--- src/rtl/dma_pkg.sv ---
// Shared definitions for the multi-channel DMA engine: register offsets,
// CTRL bit positions, FSM encoding and the memory access size code.
package dma_pkg;

    localparam logic [1:0] REG_SRC  = 2'd0;
    localparam logic [1:0] REG_DST  = 2'd1;
    localparam logic [1:0] REG_LEN  = 2'd2;
    localparam logic [1:0] REG_CTRL = 2'd3;

    localparam int CTRL_START = 0;
    localparam int CTRL_BUSY  = 1;
    localparam int CTRL_DONE  = 2;
    localparam int CTRL_ABORT = 3;

    localparam logic [1:0] MEM_SIZE_WORD = 2'b10;

    typedef enum logic [2:0] {
        ST_IDLE = 3'd0,
        ST_ARB  = 3'd1,
        ST_RD   = 3'd2,
        ST_WR   = 3'd3,
        ST_STEP = 3'd4
    } dma_state_e;

    // Channel index width; a single channel still gets a 1-bit index.
    function automatic int dma_ch_w(input int n);
        return (n < 2) ? 1 : $clog2(n);
    endfunction

endpackage

--- src/rtl/dma_rr_arbiter.sv ---
// Round-robin picker: first requesting channel at or after ptr, wrapping.
// Returns a one-hot grant (all zero when nothing requests) and its index.
module dma_rr_arbiter
    import dma_pkg::*;
#(
    parameter  int NUM_CH = 2,
    localparam int CH_W   = dma_ch_w(NUM_CH)
) (
    input  logic [NUM_CH-1:0] req,
    input  logic [CH_W-1:0]   ptr,
    output logic [NUM_CH-1:0] grant_oh,
    output logic [CH_W-1:0]   grant_idx
);

    logic [CH_W-1:0] cand;
    logic            found;

    // Scan channels starting from the pointer and stop at the first request.
    always_comb begin
        grant_oh  = '0;
        grant_idx = '0;
        cand      = '0;
        found     = 1'b0;
        for (int i = 0; i < NUM_CH; i++) begin
            cand = CH_W'((int'(ptr) + i) % NUM_CH);
            if (!found && req[cand]) begin
                found           = 1'b1;
                grant_idx       = cand;
                grant_oh[cand]  = 1'b1;
            end
        end
    end

endmodule

--- src/rtl/dma_mc_engine.sv ---
// Multi-channel memory-to-memory DMA engine.
// Holds the per-channel register file, the copy FSM and the memory datapath.
// Optional feature macro: DMA_ABORT_EN (adds CTRL[3] abort request).
//
// state   | meaning
// --------+-----------------------------------------------------------
// IDLE    | no channel busy, memory port quiet
// ARB     | pick next busy channel round-robin, advance pointer
// RD      | read one word from SRC of granted channel, wait mem_ready
// WR      | write latched word to DST of granted channel, wait mem_ready
// STEP    | advance SRC/DST, decrement LEN, retire channel when finished
module dma_mc_engine
    import dma_pkg::*;
#(
    parameter  int NUM_CH = 2,
    parameter  int ADDR_W = 32,
    parameter  int DATA_W = 32,
    parameter  int LEN_W  = 12,
    localparam int CH_W   = dma_ch_w(NUM_CH)
) (
    input  logic              clk,
    input  logic              reset,
    input  logic              cfg_en,
    input  logic              cfg_wr,
    input  logic [CH_W+1:0]   cfg_addr,
    input  logic [ADDR_W-1:0] cfg_wdata,
    output logic [ADDR_W-1:0] cfg_rdata,
    output logic              mem_req,
    output logic              mem_rd_wr,
    output logic [ADDR_W-1:0] mem_addr,
    output logic [DATA_W-1:0] mem_wdata,
    output logic [1:0]        mem_size,
    input  logic              mem_ready,
    input  logic [DATA_W-1:0] mem_rdata,
    output logic [NUM_CH-1:0] irq
);

    localparam logic [ADDR_W-1:0] STRIDE = ADDR_W'(DATA_W / 8);

    logic [ADDR_W-1:0] src_q [NUM_CH];
    logic [ADDR_W-1:0] dst_q [NUM_CH];
    logic [LEN_W-1:0]  len_q [NUM_CH];
    logic [NUM_CH-1:0] busy_q;
    logic [NUM_CH-1:0] done_q;
`ifdef DMA_ABORT_EN
    logic [NUM_CH-1:0] abort_pend_q;
    logic              abort_hit;
    logic              arb_abort;
`endif

    dma_state_e        state_q, state_d;
    logic [CH_W-1:0]   rr_ptr_q;
    logic [CH_W-1:0]   rr_next;
    logic [CH_W-1:0]   cur_ch_q;
    logic [NUM_CH-1:0] cur_oh;
    logic [DATA_W-1:0] rdata_q;

    logic [NUM_CH-1:0] grant_oh;
    logic [CH_W-1:0]   grant_idx;

    logic              arb_fire;
    logic              rd_latch;
    logic              step_fire;
    logic              step_done;
    logic [NUM_CH-1:0] fin_mask;

    logic [CH_W-1:0]   cfg_ch;
    logic [1:0]        cfg_reg;
    logic              cfg_ch_ok;
    logic [3:0]        ctrl_rd;
    logic [ADDR_W-1:0] rd_mux;

    assign cfg_ch    = cfg_addr[CH_W+1:2];
    assign cfg_reg   = cfg_addr[1:0];
    assign cfg_ch_ok = ({1'b0, cfg_ch} < (CH_W+1)'(NUM_CH));

    assign mem_size  = MEM_SIZE_WORD;
    assign irq       = done_q;

    assign cur_oh    = NUM_CH'(1) << cur_ch_q;
    assign rr_next   = (grant_idx == CH_W'(NUM_CH - 1)) ? '0 : grant_idx + CH_W'(1);
    assign fin_mask  = step_done ? cur_oh : '0;

`ifdef DMA_ABORT_EN
    assign step_done = (len_q[cur_ch_q] == LEN_W'(1)) || abort_pend_q[cur_ch_q];
    assign abort_hit = |(grant_oh & abort_pend_q);
`else
    assign step_done = (len_q[cur_ch_q] == LEN_W'(1));
`endif

    dma_rr_arbiter #(.NUM_CH(NUM_CH)) u_arb (
        .req       (busy_q),
        .ptr       (rr_ptr_q),
        .grant_oh  (grant_oh),
        .grant_idx (grant_idx)
    );

    // FSM state register.
    always_ff @(posedge clk) begin
        if (reset) state_q <= ST_IDLE;
        else       state_q <= state_d;
    end

    // Next state and memory port drive; outputs come straight from registers
    // that cannot change during an access, so they stay stable while stalled.
    always_comb begin
        state_d   = state_q;
        mem_req   = 1'b0;
        mem_rd_wr = 1'b0;
        mem_addr  = '0;
        mem_wdata = '0;
        arb_fire  = 1'b0;
        rd_latch  = 1'b0;
        step_fire = 1'b0;
`ifdef DMA_ABORT_EN
        arb_abort = 1'b0;
`endif
        case (state_q)
            ST_IDLE: begin
                if (|busy_q) state_d = ST_ARB;
            end
            ST_ARB: begin
                if (|grant_oh) begin
                    arb_fire = 1'b1;
`ifdef DMA_ABORT_EN
                    if (abort_hit) begin
                        arb_abort = 1'b1;
                        state_d   = ST_ARB;
                    end else begin
                        state_d   = ST_RD;
                    end
`else
                    state_d = ST_RD;
`endif
                end else begin
                    state_d = ST_IDLE;
                end
            end
            ST_RD: begin
                mem_req  = 1'b1;
                mem_addr = src_q[cur_ch_q];
                if (mem_ready) begin
                    rd_latch = 1'b1;
                    state_d  = ST_WR;
                end
            end
            ST_WR: begin
                mem_req   = 1'b1;
                mem_rd_wr = 1'b1;
                mem_addr  = dst_q[cur_ch_q];
                mem_wdata = rdata_q;
                if (mem_ready) state_d = ST_STEP;
            end
            ST_STEP: begin
                step_fire = 1'b1;
                state_d   = (|(busy_q & ~fin_mask)) ? ST_ARB : ST_IDLE;
            end
            default: state_d = ST_IDLE;
        endcase
    end

    // CTRL readback image for the addressed channel.
    always_comb begin
        ctrl_rd = '0;
        ctrl_rd[CTRL_BUSY] = busy_q[cfg_ch];
        ctrl_rd[CTRL_DONE] = done_q[cfg_ch];
`ifdef DMA_ABORT_EN
        ctrl_rd[CTRL_ABORT] = abort_pend_q[cfg_ch];
`endif
    end

    // Config read mux; SRC/DST/LEN are the live working values.
    always_comb begin
        rd_mux = '0;
        if (cfg_ch_ok) begin
            case (cfg_reg)
                REG_SRC:  rd_mux = src_q[cfg_ch];
                REG_DST:  rd_mux = dst_q[cfg_ch];
                REG_LEN:  rd_mux = ADDR_W'(len_q[cfg_ch]);
                REG_CTRL: rd_mux = ADDR_W'(ctrl_rd);
                default:  rd_mux = '0;
            endcase
        end
    end

    // Register file and engine updates; engine writes come last so a done
    // set by the engine wins over a W1C clear in the same cycle.
    always_ff @(posedge clk) begin
        if (reset) begin
            for (int i = 0; i < NUM_CH; i++) begin
                src_q[i] <= '0;
                dst_q[i] <= '0;
                len_q[i] <= '0;
            end
            busy_q    <= '0;
            done_q    <= '0;
`ifdef DMA_ABORT_EN
            abort_pend_q <= '0;
`endif
            rr_ptr_q  <= '0;
            cur_ch_q  <= '0;
            rdata_q   <= '0;
            cfg_rdata <= '0;
        end else begin
            if (cfg_en && cfg_wr && cfg_ch_ok) begin
                case (cfg_reg)
                    REG_SRC: if (!busy_q[cfg_ch]) src_q[cfg_ch] <= cfg_wdata;
                    REG_DST: if (!busy_q[cfg_ch]) dst_q[cfg_ch] <= cfg_wdata;
                    REG_LEN: if (!busy_q[cfg_ch]) len_q[cfg_ch] <= cfg_wdata[LEN_W-1:0];
                    REG_CTRL: begin
                        if (cfg_wdata[CTRL_DONE]) done_q[cfg_ch] <= 1'b0;
                        if (cfg_wdata[CTRL_START] && !busy_q[cfg_ch]) begin
                            if (len_q[cfg_ch] == '0) done_q[cfg_ch] <= 1'b1;
                            else                     busy_q[cfg_ch] <= 1'b1;
                        end
`ifdef DMA_ABORT_EN
                        if (cfg_wdata[CTRL_ABORT] && busy_q[cfg_ch])
                            abort_pend_q[cfg_ch] <= 1'b1;
`endif
                    end
                    default: ;
                endcase
            end

            if (cfg_en && !cfg_wr) cfg_rdata <= rd_mux;

            if (arb_fire) begin
                rr_ptr_q <= rr_next;
                cur_ch_q <= grant_idx;
            end

`ifdef DMA_ABORT_EN
            // Abort caught between words: channel retires without an access.
            if (arb_abort) begin
                busy_q[grant_idx]       <= 1'b0;
                done_q[grant_idx]       <= 1'b1;
                abort_pend_q[grant_idx] <= 1'b0;
            end
`endif

            if (rd_latch) rdata_q <= mem_rdata;

            if (step_fire) begin
                src_q[cur_ch_q] <= src_q[cur_ch_q] + STRIDE;
                dst_q[cur_ch_q] <= dst_q[cur_ch_q] + STRIDE;
                len_q[cur_ch_q] <= len_q[cur_ch_q] - LEN_W'(1);
                if (step_done) begin
                    busy_q[cur_ch_q] <= 1'b0;
                    done_q[cur_ch_q] <= 1'b1;
`ifdef DMA_ABORT_EN
                    abort_pend_q[cur_ch_q] <= 1'b0;
`endif
                end
            end
        end
    end

endmodule

--- config.mk ---
export PLATFORM = ihp-sg13g2
export DESIGN_NAME = dma_mc_engine
export DESIGN_NICKNAME = d
export VERILOG_FILES = /design/src/rtl/dma_pkg.sv /design/src/rtl/dma_rr_arbiter.sv /design/src/rtl/dma_mc_engine.sv
export SDC_FILE = /design/constraint.sdc
export NUM_CORES = 1
export LEC_CHECK = 0
export BUFFER_PORTS_ARGS = -buffer_cell sg13g2_buf_4
export CAP_MARGIN = 20
export CELL_PAD_IN_SITES_DETAIL_PLACEMENT = 2
export CELL_PAD_IN_SITES_GLOBAL_PLACEMENT = 2
export CORE_MARGIN = 20
export CORE_UTILIZATION = 30
export CTS_CLUSTER_DIAMETER = 30
export DETAILED_ROUTE_END_ITERATION = 12
export PLACE_DENSITY_LB_ADDON = 0.1
export SLEW_MARGIN = 20
export SYNTH_ARGS = -nofsm -noshare
export SYNTH_HDL_FRONTEND = slang
export SYNTH_SLANG_ARGS = --single-unit
--- constraint.sdc ---
create_clock -name clk -period 2.1 [get_ports clk]
set_input_delay 0.315 -clock clk [delete_from_list [all_inputs] [get_ports clk]]
set_output_delay 0.315 -clock clk [all_outputs]
set_load 0.02 [all_outputs]
==> flow_summary.yaml, run 1 <==
sta:
  slew_violations: 0
  total_negative_slack_ps: 0
  number_of_max_fanout_violations_in_the_final_report: 1
  highest_achievable_clock_rate_mhz: 524
  worst-slew-pin-transition_ps: 510
  finalWorstPathRequiredPeriod_ps: 1910
  layout_worst_path_cycle_share_pct: 90.8
  slew_headroom_pct: 79.7
  report.final.setup_viol: 0
  worst_slack_ps: 192
  setup_repair_after_global_routing_missed_its_margin: "yes"
  fin_worst_skew_ps: 47.9
  timing.final.hold_violations: 0
power_and_ir_drop:
  static-leakage-power_nw: 3580
  power_density_nw_per_um2: 446
  worst_ir_drop_vdd_uv: 15200
synthesis:
  yosys.cell_types.count: 37
  avgSynthCellArea_sq_um: 14.6
  yosys_register_bits: 226
  register_area_share_after_synthesis_pct: 39.4
  synth-warning-count: 1
  post_synth_inst_count: 1926
  yosys_most_used_dff: "sg13g2_dfrbpq_1"
  synth_most_common_cell: "sg13g2_buf_1"
  synth_top_area_cell: "sg13g2_dfrbpq_1"
  synth_top_cells_by_area: "sg13g2_dfrbpq_1 (39%), sg13g2_a22oi_1 (6.4%), sg13g2_buf_1 (5.9%), sg13g2_o21ai_1 (5.8%), sg13g2_nand2_1 (5.6%)"
  synth_commonest_cells: "sg13g2_buf_1 (229), sg13g2_dfrbpq_1 (226), sg13g2_nand2_1 (219), sg13g2_o21ai_1 (180), sg13g2_a22oi_1 (166)"
  mappedNetlistArea_sq_um: 28100
  yosysTopAreaCellShare_pct: 39.4
critical_path:
  cp_common_cell: "sg13g2_buf_1"
  cp.required_ps: 2300
  critPathKind: "flop to flop"
  timing.critical_path.from_type: "flop"
  critical_path_peak_fanout: 6
  crit_buf_inv: 3
  critical-path-top-delay-family: "buffers and inverters"
  worst_path_arrival_ps: 2110
  worst_setup_path_end_kind: "flop"
  cp_cell_instances: "buf_2 > buf_1 > mux2_2 > nand2b_2 > buf_1 > nor4_1 > xnor2_1 > mux2_1 > o21ai_1"
  critPathSlowestCell: "sg13g2_nor4_1"
  crit_path_max_incr_delay_ps: 240
clock_tree:
  h-tree-depth: 4
  tritoncts_clock_tree: "built"
  clkLatencyLatePin_ps: 370
  cts_made_buffers: 111
  cts-root-to-sink-buffers: 3
  cts.reportedPaths.clkPinSlew_ps: 20
  cts.sinks: 226
  clock-root-buffer: "sg13g2_buf_16"
route:
  route.final.wire_length_um: 98900
  drcViolationCount: 0
  route.vias.total: 15700
  drt_iter0_drc: 806
  antenna_violating_nets_post_route: 0
  avgViaCountPerCell: 6.22
  wl_metal3_um: 46800
  drt_pass1_iterations: 4
  routed_wire_length_on_metal4_um: 2310
  wirelength_metal2_um: 49700
  route.detailed.wl_per_inst_um: 39.3
grt:
  grt_overflow_total: 0
  antenna_violations_before_repair: 0
  grt_first_pass_wirelength_um: 141000
  grt_max_degree: 17
  grtUsageTotal_pct: 10.6
  first_global_vias: 16700
placement:
  post-place-ws_ps: -37.1
  port_buffers: 171
  gp_weighted_congestion: 0.527
  place.detailed.hpwl_um: 77800
floorplanning:
  chip_height_um: 346
  fp.coreArea_sq_um: 92500
  die_w_um: 346
  die_area_sq_um: 120000
  top_level_port_count: 174
  placement_rows: 80
  initial_core_util_pct: 30.4
  nWellTaps: 0
layout:
  area_delta_synth_final_pct: 37.7
  filler_cell_count: 6122
  insertedDiodeCount: 0
  layout.nets: 2526
  post_route_cells_drive_above_1_share_pct: 17.3
outcome:
  violations: "fanout limit"
  run_status: "finished, violations left"
hold_path:
  hp-class: "input port to flop"
flow_run:
  maxCapViolations: 0
-- final cells by class --
type / count / area [sq um] / area share, %
clock buffer: 120 / 5290 / 13.7
tie: 228 / 1650 / 4.27
timing repair buffer: 485 / 5450 / 14.1
clock inverter: 56 / 343 / 0.885
inverter: 41 / 236 / 0.609
sequential: 226 / 11100 / 28.6
multi-input combinational: 1361 / 14700 / 37.9
-- cell usage in the layout (no fill, tap or decap), drive strengths merged --
| master | instances |
|---|---|
| xor2 | 33 |
| a21o | 6 |
| a22oi | 166 |
| or3 | 2 |
| nor4 | 26 |
| inv | 97 |
| nand3b | 8 |
| nor2b | 13 |
| nand4 | 32 |
| or4 | 3 |
| nor3 | 83 |
| xnor2 | 53 |
| a221oi | 6 |
| buf | 580 |
| tielo | 1 |
| o21ai | 180 |
| nand3 | 31 |
| nand2 | 219 |
| dlygate4sd3 | 25 |
| and4 | 3 |
| or2 | 11 |
| dfrbpq | 226 |
| mux4 | 36 |
| a21oi | 106 |
| nor2 | 143 |
| mux2 | 72 |
| nand2b | 32 |
| tiehi | 227 |
| and2 | 90 |
| and3 | 7 |
-- where the power goes --
| part | internal, W | total (W) | switching (W) |
|---|---|---|---|
| Clock | 0.00811 | 0.0107 | 0.00261 |
| Sequential | 0.00591 | 0.00595 | 0.0000396 |
| Combinational | 0.000256 | 0.000612 | 0.000356 |
-- registers in the layout (all words and copies together) (netlist names), named ones only --
signal / count
cur_ch_q: 1
irq: 2
state_q: 3
len_q: 24
src_q: 64
rdata_q: 32
cfg_rdata: 32
dst_q: 64
busy_q: 2
rr_ptr_q: 1
-- worst register-to-register path, delay by kind of cell, from the launching register on --
family	cells	stage delay, ps
and+or+nand+nor	2	430
buffers and inverters	3	460
DFF	1	230
xor gates and xnor gates	1	110
AOI/OAI and AO/OA	1	110
muxes	2	400
-- worst paths after layout --
| check | start | to | slack [ps] | cells past startpoint |
|---|---|---|---|---|
| max | flop | src_q[1][27]$_DFFE_PP_ | 190 | 9 |
| min | mem_rdata[20] | rdata_q[20]$_SDFFE_PP0P_ | 140 | 3 |
| max reg2reg | flop | src_q[1][27]$_DFFE_PP_ | 190 | 9 |
| min reg2reg | rdata_q[15]$_SDFFE_PP0P_ | rdata_q[15]$_SDFFE_PP0P_ | 290 | 2 |
-- metrics by stage --
step,util (%),std cells,power [W],area [sq um],hold slack [ps]
global placement,34.6,2287,0.00655,32000,286
global route,41.9,2517,0.0177,38700,2.32
detailed placement,34.6,2287,0.00655,32000,290
CTS,40.7,2463,0.0173,37600,87.0
finish,41.9,2517,0.0173,38700,143
floorplan,-,2152,0.00630,29800,270
-- logic make-up after synthesis --
family	Yosys count	share of synthesized area [%]
other	2	0.0516
xor gates and xnor gates	86	4.44
muxes	108	9.52
and+or+nand+nor	703	21.2
buffers and inverters	337	9.23
DFF	226	39.4
AOI/OAI and AO/OA	464	16.2
-- routing by layer --
metal,track usage [%],part of all wire (%)
Metal5,0.0366,0.094
Metal4,0.172,2.3
Metal3,18.3,47
Metal2,24.3,50
-- what timing repair did --
action / 4_1_cts / 5_1_grt
hold buffers: 0 / 25
hold endpoints to repair: 0 / 46
resized for setup: 13 / 85
setup endpoints to repair: 18 / 102
pin swaps: 0 / 13
setup buffers: 0 / 30
Power figures use the tool's default switching activity.
==> run 2: changes to the inputs <==
--- a/config.mk
+++ b/config.mk
@@ -11,6 +11,7 @@
 export CELL_PAD_IN_SITES_GLOBAL_PLACEMENT = 2
 export CORE_MARGIN = 20
 export CORE_UTILIZATION = 30
+export CTS_BUF_LIST = sg13g2_buf_4
 export CTS_CLUSTER_DIAMETER = 30
 export DETAILED_ROUTE_END_ITERATION = 12
 export PLACE_DENSITY_LB_ADDON = 0.1
==> run 2 against run 1 <==
  * The run still ends with fanout limit unresolved
  * Clock-buffer cell count fell by 7
  * Cell count rose by 0.79%
  * Worst setup slack got worse by 94 ps
  * Clock skew fell by 18 ps
  * Critical path depth rose by 2
  * Combinational power rose by 7.7%
  * Via count fell by 0.45%
  * Register-to-register slack got worse by 90 ps
  * Flip-flop and latch count did not move
  * Global-route usage barely moved
  * Largest cell class unchanged
==> flow_summary.yaml, run 2 (synthesized netlist as in run 1, its figures left out) <==
layout:
  layout.core_utilization_pct: 38.5
  final_common_cell: "sg13g2_buf_4"
  highest_count_cells_in_the_layout_ignoring_fill_and_taps: "sg13g2_buf_4 (304), sg13g2_tiehi (227), sg13g2_dfrbpq_1 (225), sg13g2_nand2_1 (218), sg13g2_buf_1 (194)"
  layout_top_registers: "dst_q (64), src_q (64)"
  insertedDiodeCount: 0
  layout.nets: 2546
  post_route_cells_drive_above_1_share_pct: 16.6
  filler_cell_count: 6355
  area_delta_synth_final_pct: 26.4
  final_cell_area_sq_um: 35600
floorplanning:
  nWellTaps: 0
  die_area_sq_um: 120000
  top_level_port_count: 174
  initial_core_util_pct: 30.4
  fp.coreArea_sq_um: 92500
  placement_rows: 80
  die_w_um: 346
  chip_height_um: 346
sta:
  slew_headroom_pct: 78.6
  fin_worst_skew_ps: 30.2
  setup_repair_after_global_routing_missed_its_margin: "yes"
  worst-slew-pin-transition_ps: 535
  number_of_max_fanout_violations_in_the_final_report: 1
  finalWorstPathRequiredPeriod_ps: 2000
  slew_violations: 0
  layout_worst_path_cycle_share_pct: 95.3
  timing.final.hold_violations: 0
  highest_achievable_clock_rate_mhz: 500
  report.final.setup_viol: 0
route:
  wl_metal3_um: 46900
  route.vias.total: 15600
  drt_iter0_drc: 826
  avgViaCountPerCell: 6.15
  routed_wire_length_on_metal4_um: 1790
  drt_pass1_iterations: 5
  drcViolationCount: 0
  wirelength_metal2_um: 49500
  route.detailed.wl_per_inst_um: 38.8
  antenna_violating_nets_post_route: 0
  route.final.wire_length_um: 98300
  top_signal_layer_used: "Metal5"
placement:
  port_buffers: 171
  gp_weighted_congestion: 0.527
  placed_cell_area_sq_um: 32000
  place.detailed.hpwl_um: 77800
power_and_ir_drop:
  intPower_w: 0.00826
  worst_ir_drop_vdd_uv: 9020
  p_comb_share_pct: 6.4
  static-leakage-power_nw: 3670
  switching_share_pct: 19.5
  clock_power_share_pct: 35.9
  switching_power_w: 0.00201
  power_density_nw_per_um2: 289
  seqPwrFrac_pct: 57.7
hold_path:
  hold-path-cell-count: 4
  hp-class: "input port to flop"
clock_tree:
  tritoncts_clock_tree: "built"
  cts.reportedPaths.clkPinSlew_ps: 40
  cts_made_buffers: 111
  clkLatencyLatePin_ps: 530
  h-tree-depth: 4
  cts.sinks: 226
  cts-root-to-sink-buffers: 3
  clock-root-buffer: "sg13g2_buf_4"
critical_path:
  critical_path_peak_fanout: 8
  timing.critical_path.from_type: "flop"
  critical_path.endpoint: "dst_q[0][24]$_DFFE_PP_"
  cp.required_ps: 2480
  r2r-end: "dst_q[0][24]$_DFFE_PP_"
  reg2reg_setup_slack_ps: 100
  worst_setup_path_end_kind: "flop"
  worst_path_arrival_ps: 2380
  reg2regPathDepth: 11
  critPathKind: "flop to flop"
outcome:
  violations: "fanout limit"
  run_status: "finished, violations left"
grt:
  grt_overflow_total: 0
  grt_first_pass_wirelength_um: 142000
  grt_max_degree: 17
  grtUsageTotal_pct: 10.6
  antenna_violations_before_repair: 0
  first_global_vias: 17000
flow_run:
  maxCapViolations: 0
## run 2: cell count changes in the layout (fill, tap and decap cells not counted), sizes merged
cell | previous run | this run
buf | 580 | 554
dlygate4sd3 | 25 | 64
inv | 97 | 104
## run 2: timing repair
action,4_1_cts,5_1_grt
endpoints found under the hold margin,119,2
setup buffers,4,6
hold buffers,63,1
gates cloned,0,0
resized for setup,38,52
setup endpoints to repair,57,50
pin swaps,0,8
## run 2: per-stage QoR
step | TNS, ps | hold WS [ps] | total power (W) | cells | setup slack [ps]
3_3_place_gp | 0 | 286 | 0.00655 | 2287 | 57.6
5_1_grt | -105 | 32.5 | 0.0106 | 2537 | -48.8
4_1_cts | -44.1 | 1.39 | 0.0103 | 2530 | -23.3
3_5_place_dp | -71.7 | 290 | 0.00655 | 2287 | -37.1
2_1_floorplan | 0 | 270 | 0.00630 | 2152 | 314
6_report | 0 | 114 | 0.0103 | 2537 | 98.3
## run 2: final cells by class
| class | instances | area, sq um | share of cell area, % |
|---|---|---|---|
| Clock buffer | 113 | 1640 | 4.61 |
| Tie cell | 228 | 1650 | 4.65 |
| Timing Repair Buffer | 505 | 5960 | 16.7 |
| Clock inverter | 63 | 419 | 1.18 |
| Inverter | 41 | 240 | 0.673 |
| Sequential cell | 226 | 11100 | 31.1 |
| Multi-Input combinational cell | 1361 | 14600 | 41.0 |
## run 2: worst max-delay path, stage by stage, from the launching register on
cell and delay, ps:
sg13g2_dfrbpq_2 240, sg13g2_buf_2 180, sg13g2_mux2_1 170, sg13g2_and2_1 150, sg13g2_buf_1 140, sg13g2_nand4_1 230
sg13g2_buf_4 160, sg13g2_buf_1 110, sg13g2_nor3_1 140, sg13g2_xnor2_1 100, sg13g2_mux2_1 150, sg13g2_o21ai_1 100
## run 2: metal layers
layer   vias up  track usage (%)
Metal1     7798                -
Metal5        -           0.0366
Metal2     7539             24.4
Metal4        2            0.123
Metal3      258             18.4
## run 2: worst min-delay path by stage
stage                     slack (ps)                     start                   endpoint
after global routing              30                    cfg_wr  cfg_rdata[7]$_SDFFE_PP0P_
final                            110                    cfg_wr  cfg_rdata[7]$_SDFFE_PP0P_
after CTS                          1             cfg_wdata[16]     dst_q[1][16]$_DFFE_PP_
after floorplan                  270    src_q[1][21]$_DFFE_PP_     src_q[1][21]$_DFFE_PP_
after detailed placement         290  rdata_q[15]$_SDFFE_PP0P_   rdata_q[15]$_SDFFE_PP0P_
after global placement           290  rdata_q[21]$_SDFFE_PP0P_   rdata_q[21]$_SDFFE_PP0P_
## run 2: power groups by stage
stage          logic (W)  registers [W]  clock network [W]
4_1_cts         0.000650        0.00592            0.00371
3_3_place_gp    0.000566        0.00598                  0
3_5_place_dp    0.000571        0.00598                  0
5_1_grt         0.000715        0.00593            0.00400
6_report        0.000659        0.00593            0.00369
2_1_floorplan   0.000335        0.00596                  0
==> run 3: changes to the inputs <==
--- a/config.mk
+++ b/config.mk
@@ -14,7 +14,7 @@
 export CTS_BUF_LIST = sg13g2_buf_4
 export CTS_CLUSTER_DIAMETER = 30
 export DETAILED_ROUTE_END_ITERATION = 12
-export PLACE_DENSITY_LB_ADDON = 0.1
+export PLACE_DENSITY_LB_ADDON = 0.12
 export SLEW_MARGIN = 20
 export SYNTH_ARGS = -nofsm -noshare
 export SYNTH_HDL_FRONTEND = slang
==> run 3 against run 2 <==
  * The run still ends with fanout limit unresolved
  * Sequential power hardly changed
  * Core utilization is 0.25 points higher
  * Combinational power hardly changed
  * Worst setup slack better by 7.7 ps
  * Clock skew is 0.80 ps lower
  * Critical path depth is 2 higher
  * Global-route usage hardly changed
  * Register-to-register slack hardly changed
  * Non-clock buffer count is 21 higher
  * First-iteration DRC count is 1.3% higher
  * Clock power is 2% lower
  * Critical path type unchanged
==> flow_summary.yaml, run 3 (synthesized netlist as in run 1, its figures left out) <==
outcome:
  run_status: "finished, violations left"
  violations: "fanout limit"
flow_run:
  maxCapViolations: 0
layout:
  area_delta_synth_final_pct: 27.2
  multi_input_gate_area_sq_um: 14600
  insertedDiodeCount: 0
  highest_count_cells_in_the_layout_ignoring_fill_and_taps: "sg13g2_buf_4 (301), sg13g2_tiehi (227), sg13g2_dfrbpq_1 (224), sg13g2_nand2_1 (218), sg13g2_buf_1 (205)"
  layout.core_utilization_pct: 38.7
  final_common_cell: "sg13g2_buf_4"
  final-seq-area_sq_um: 11100
  filler_cell_count: 6375
  post_route_cells_drive_above_1_share_pct: 16.7
  layout_top_registers: "dst_q (64), src_q (64)"
  layout.nets: 2562
clock_tree:
  cts_made_buffers: 106
  cts.sinks: 226
  tritoncts_clock_tree: "built"
  cts-root-to-sink-buffers: 3
  clkLatencyLatePin_ps: 530
  h-tree-depth: 4
  clock-root-buffer: "sg13g2_buf_4"
  cts.reportedPaths.clkPinSlew_ps: 40
route:
  drcViolationCount: 0
  drt_pass1_iterations: 4
  drt_iter0_drc: 837
  wirelength_metal2_um: 49600
  antenna_violating_nets_post_route: 0
  route.final.wire_length_um: 99000
  wl_metal3_um: 47800
  top_signal_layer_used: "Metal5"
  route.vias.total: 15600
  avgViaCountPerCell: 6.13
  routed_wire_length_on_metal4_um: 1670
  route.detailed.wl_per_inst_um: 38.8
floorplanning:
  top_level_port_count: 174
  chip_height_um: 346
  die_w_um: 346
  initial_core_util_pct: 30.4
  placement_rows: 80
  fp.coreArea_sq_um: 92500
  die_area_sq_um: 120000
  nWellTaps: 0
critical_path:
  reg2regPathDepth: 13
  critical_path_peak_fanout: 8
  worst_setup_path_end_kind: "flop"
  critPathSlowestCell: "sg13g2_dfrbpq_2"
  crit_buf_inv: 6
  reg2reg_setup_slack_ps: 110
  critPathKind: "flop to flop"
  cp.required_ps: 2490
  worst_path_arrival_ps: 2380
  cp_cell_instances: "buf_1 > buf_1 > buf_4 > buf_8 > mux2_2 > and2_2 > nand3_1 > buf_4 > nor4_2 > nand3_1 > buf_2 > xnor2_1 > o21ai_1"
  critical-path-top-delay-family: "buffers and inverters"
  crit_path_max_incr_delay_ps: 230
  r2r-end: "src_q[0][30]$_DFFE_PP_"
  timing.critical_path.from_type: "flop"
placement:
  port_buffers: 171
  post-place-ws_ps: -25.3
  place.detailed.hpwl_um: 77600
  gp_weighted_congestion: 0.526
power_and_ir_drop:
  static-leakage-power_nw: 3660
  post-layout-total-power_w: 0.0102
  power_density_nw_per_um2: 284
  worst_ir_drop_vdd_uv: 12800
sta:
  layout_worst_path_cycle_share_pct: 94.9
  setup_repair_after_global_routing_missed_its_margin: "yes"
  worst-slew-pin-transition_ps: 551
  report.final.setup_viol: 0
  slew_violations: 0
  highest_achievable_clock_rate_mhz: 502
  worst_slack_ps: 106
  timing.final.hold_violations: 0
  slew_headroom_pct: 78.0
  fin_worst_skew_ps: 29.4
  timing.hold.ws_ps: 136
  number_of_max_fanout_violations_in_the_final_report: 1
  finalWorstPathRequiredPeriod_ps: 1990
hold_path:
  hold-path-cell-count: 4
  hp-start: "cfg_wdata[14]"
  hold_path_end: "dst_q[1][14]$_DFFE_PP_"
  hp-class: "input port to flop"
grt:
  grtUsageTotal_pct: 10.6
  first_global_vias: 17000
  grt_max_degree: 17
  grt_first_pass_wirelength_um: 142000
  antenna_violations_before_repair: 1
  grt_overflow_total: 0
-- run 3: changes by cell type in the layout (fill, tap and decap cells not counted), sizes merged --
cell	previous run	this run
buf	554	575
inv	104	96
-- run 3: cell type report --
class                           count  area share [%]
Multi-Input combinational cell   1361            40.8
Sequential cell                   226            30.9
Timing Repair Buffer              526            17.5
Tie cell                          228            4.62
Clock buffer                      113            4.58
Clock inverter                     55           0.927
Inverter                           41           0.644
-- run 3: worst max path at each step --
stage                     start                      to  slack (ps)  cells past startpoint
after floorplan            flop             mem_addr[0]         310                      9
after global placement     flop   len_q[1][9]$_DFFE_PP_          80                      9
after detailed placement   flop  dst_q[0][25]$_DFFE_PP_         -30                     11
after CTS                  flop             mem_addr[2]         -70                      9
after global routing       flop             mem_addr[2]         -30                      9
final                      flop  src_q[0][30]$_DFFE_PP_         110                     13
-- run 3: timing repair --
item | 4_1_cts | 5_1_grt
setup endpoints to repair | 63 | 76
hold buffers | 64 | 0
setup buffers | 6 | 23
gates resized for setup | 58 | 64
endpoints found under the hold margin | 129 | 0
gates cloned | 0 | 0
pin swaps | 4 | 17
-- run 3: layer usage --
layer	up-vias	global-route usage, %
Metal1	7811	-
Metal2	7577	24.1
Metal3	243	18.7
Metal4	4	0.0525
Metal5	-	0
-- run 3: report_power, final --
part           internal, W  switching (W)  total (W)
Combinational     0.000292       0.000365   0.000657
Sequential         0.00589      0.0000407    0.00593
Clock              0.00204        0.00155    0.00360
-- run 3: tightest hold or removal path, cell delays in order --
cell and delay, ps:
sg13g2_buf_4 90, sg13g2_mux2_1 100, sg13g2_o21ai_1 60, sg13g2_a21oi_1 40
-- run 3: metrics by stage --
step / std cells / TNS, ps / cell area (sq um)
after global placement: 2291 / 0 / 32000
after detailed placement: 2291 / -25.8 / 32000
final: 2550 / 0 / 35800
after global routing: 2550 / -73.2 / 35800
after floorplan: 2152 / 0 / 29800
after CTS: 2529 / -73.2 / 35300
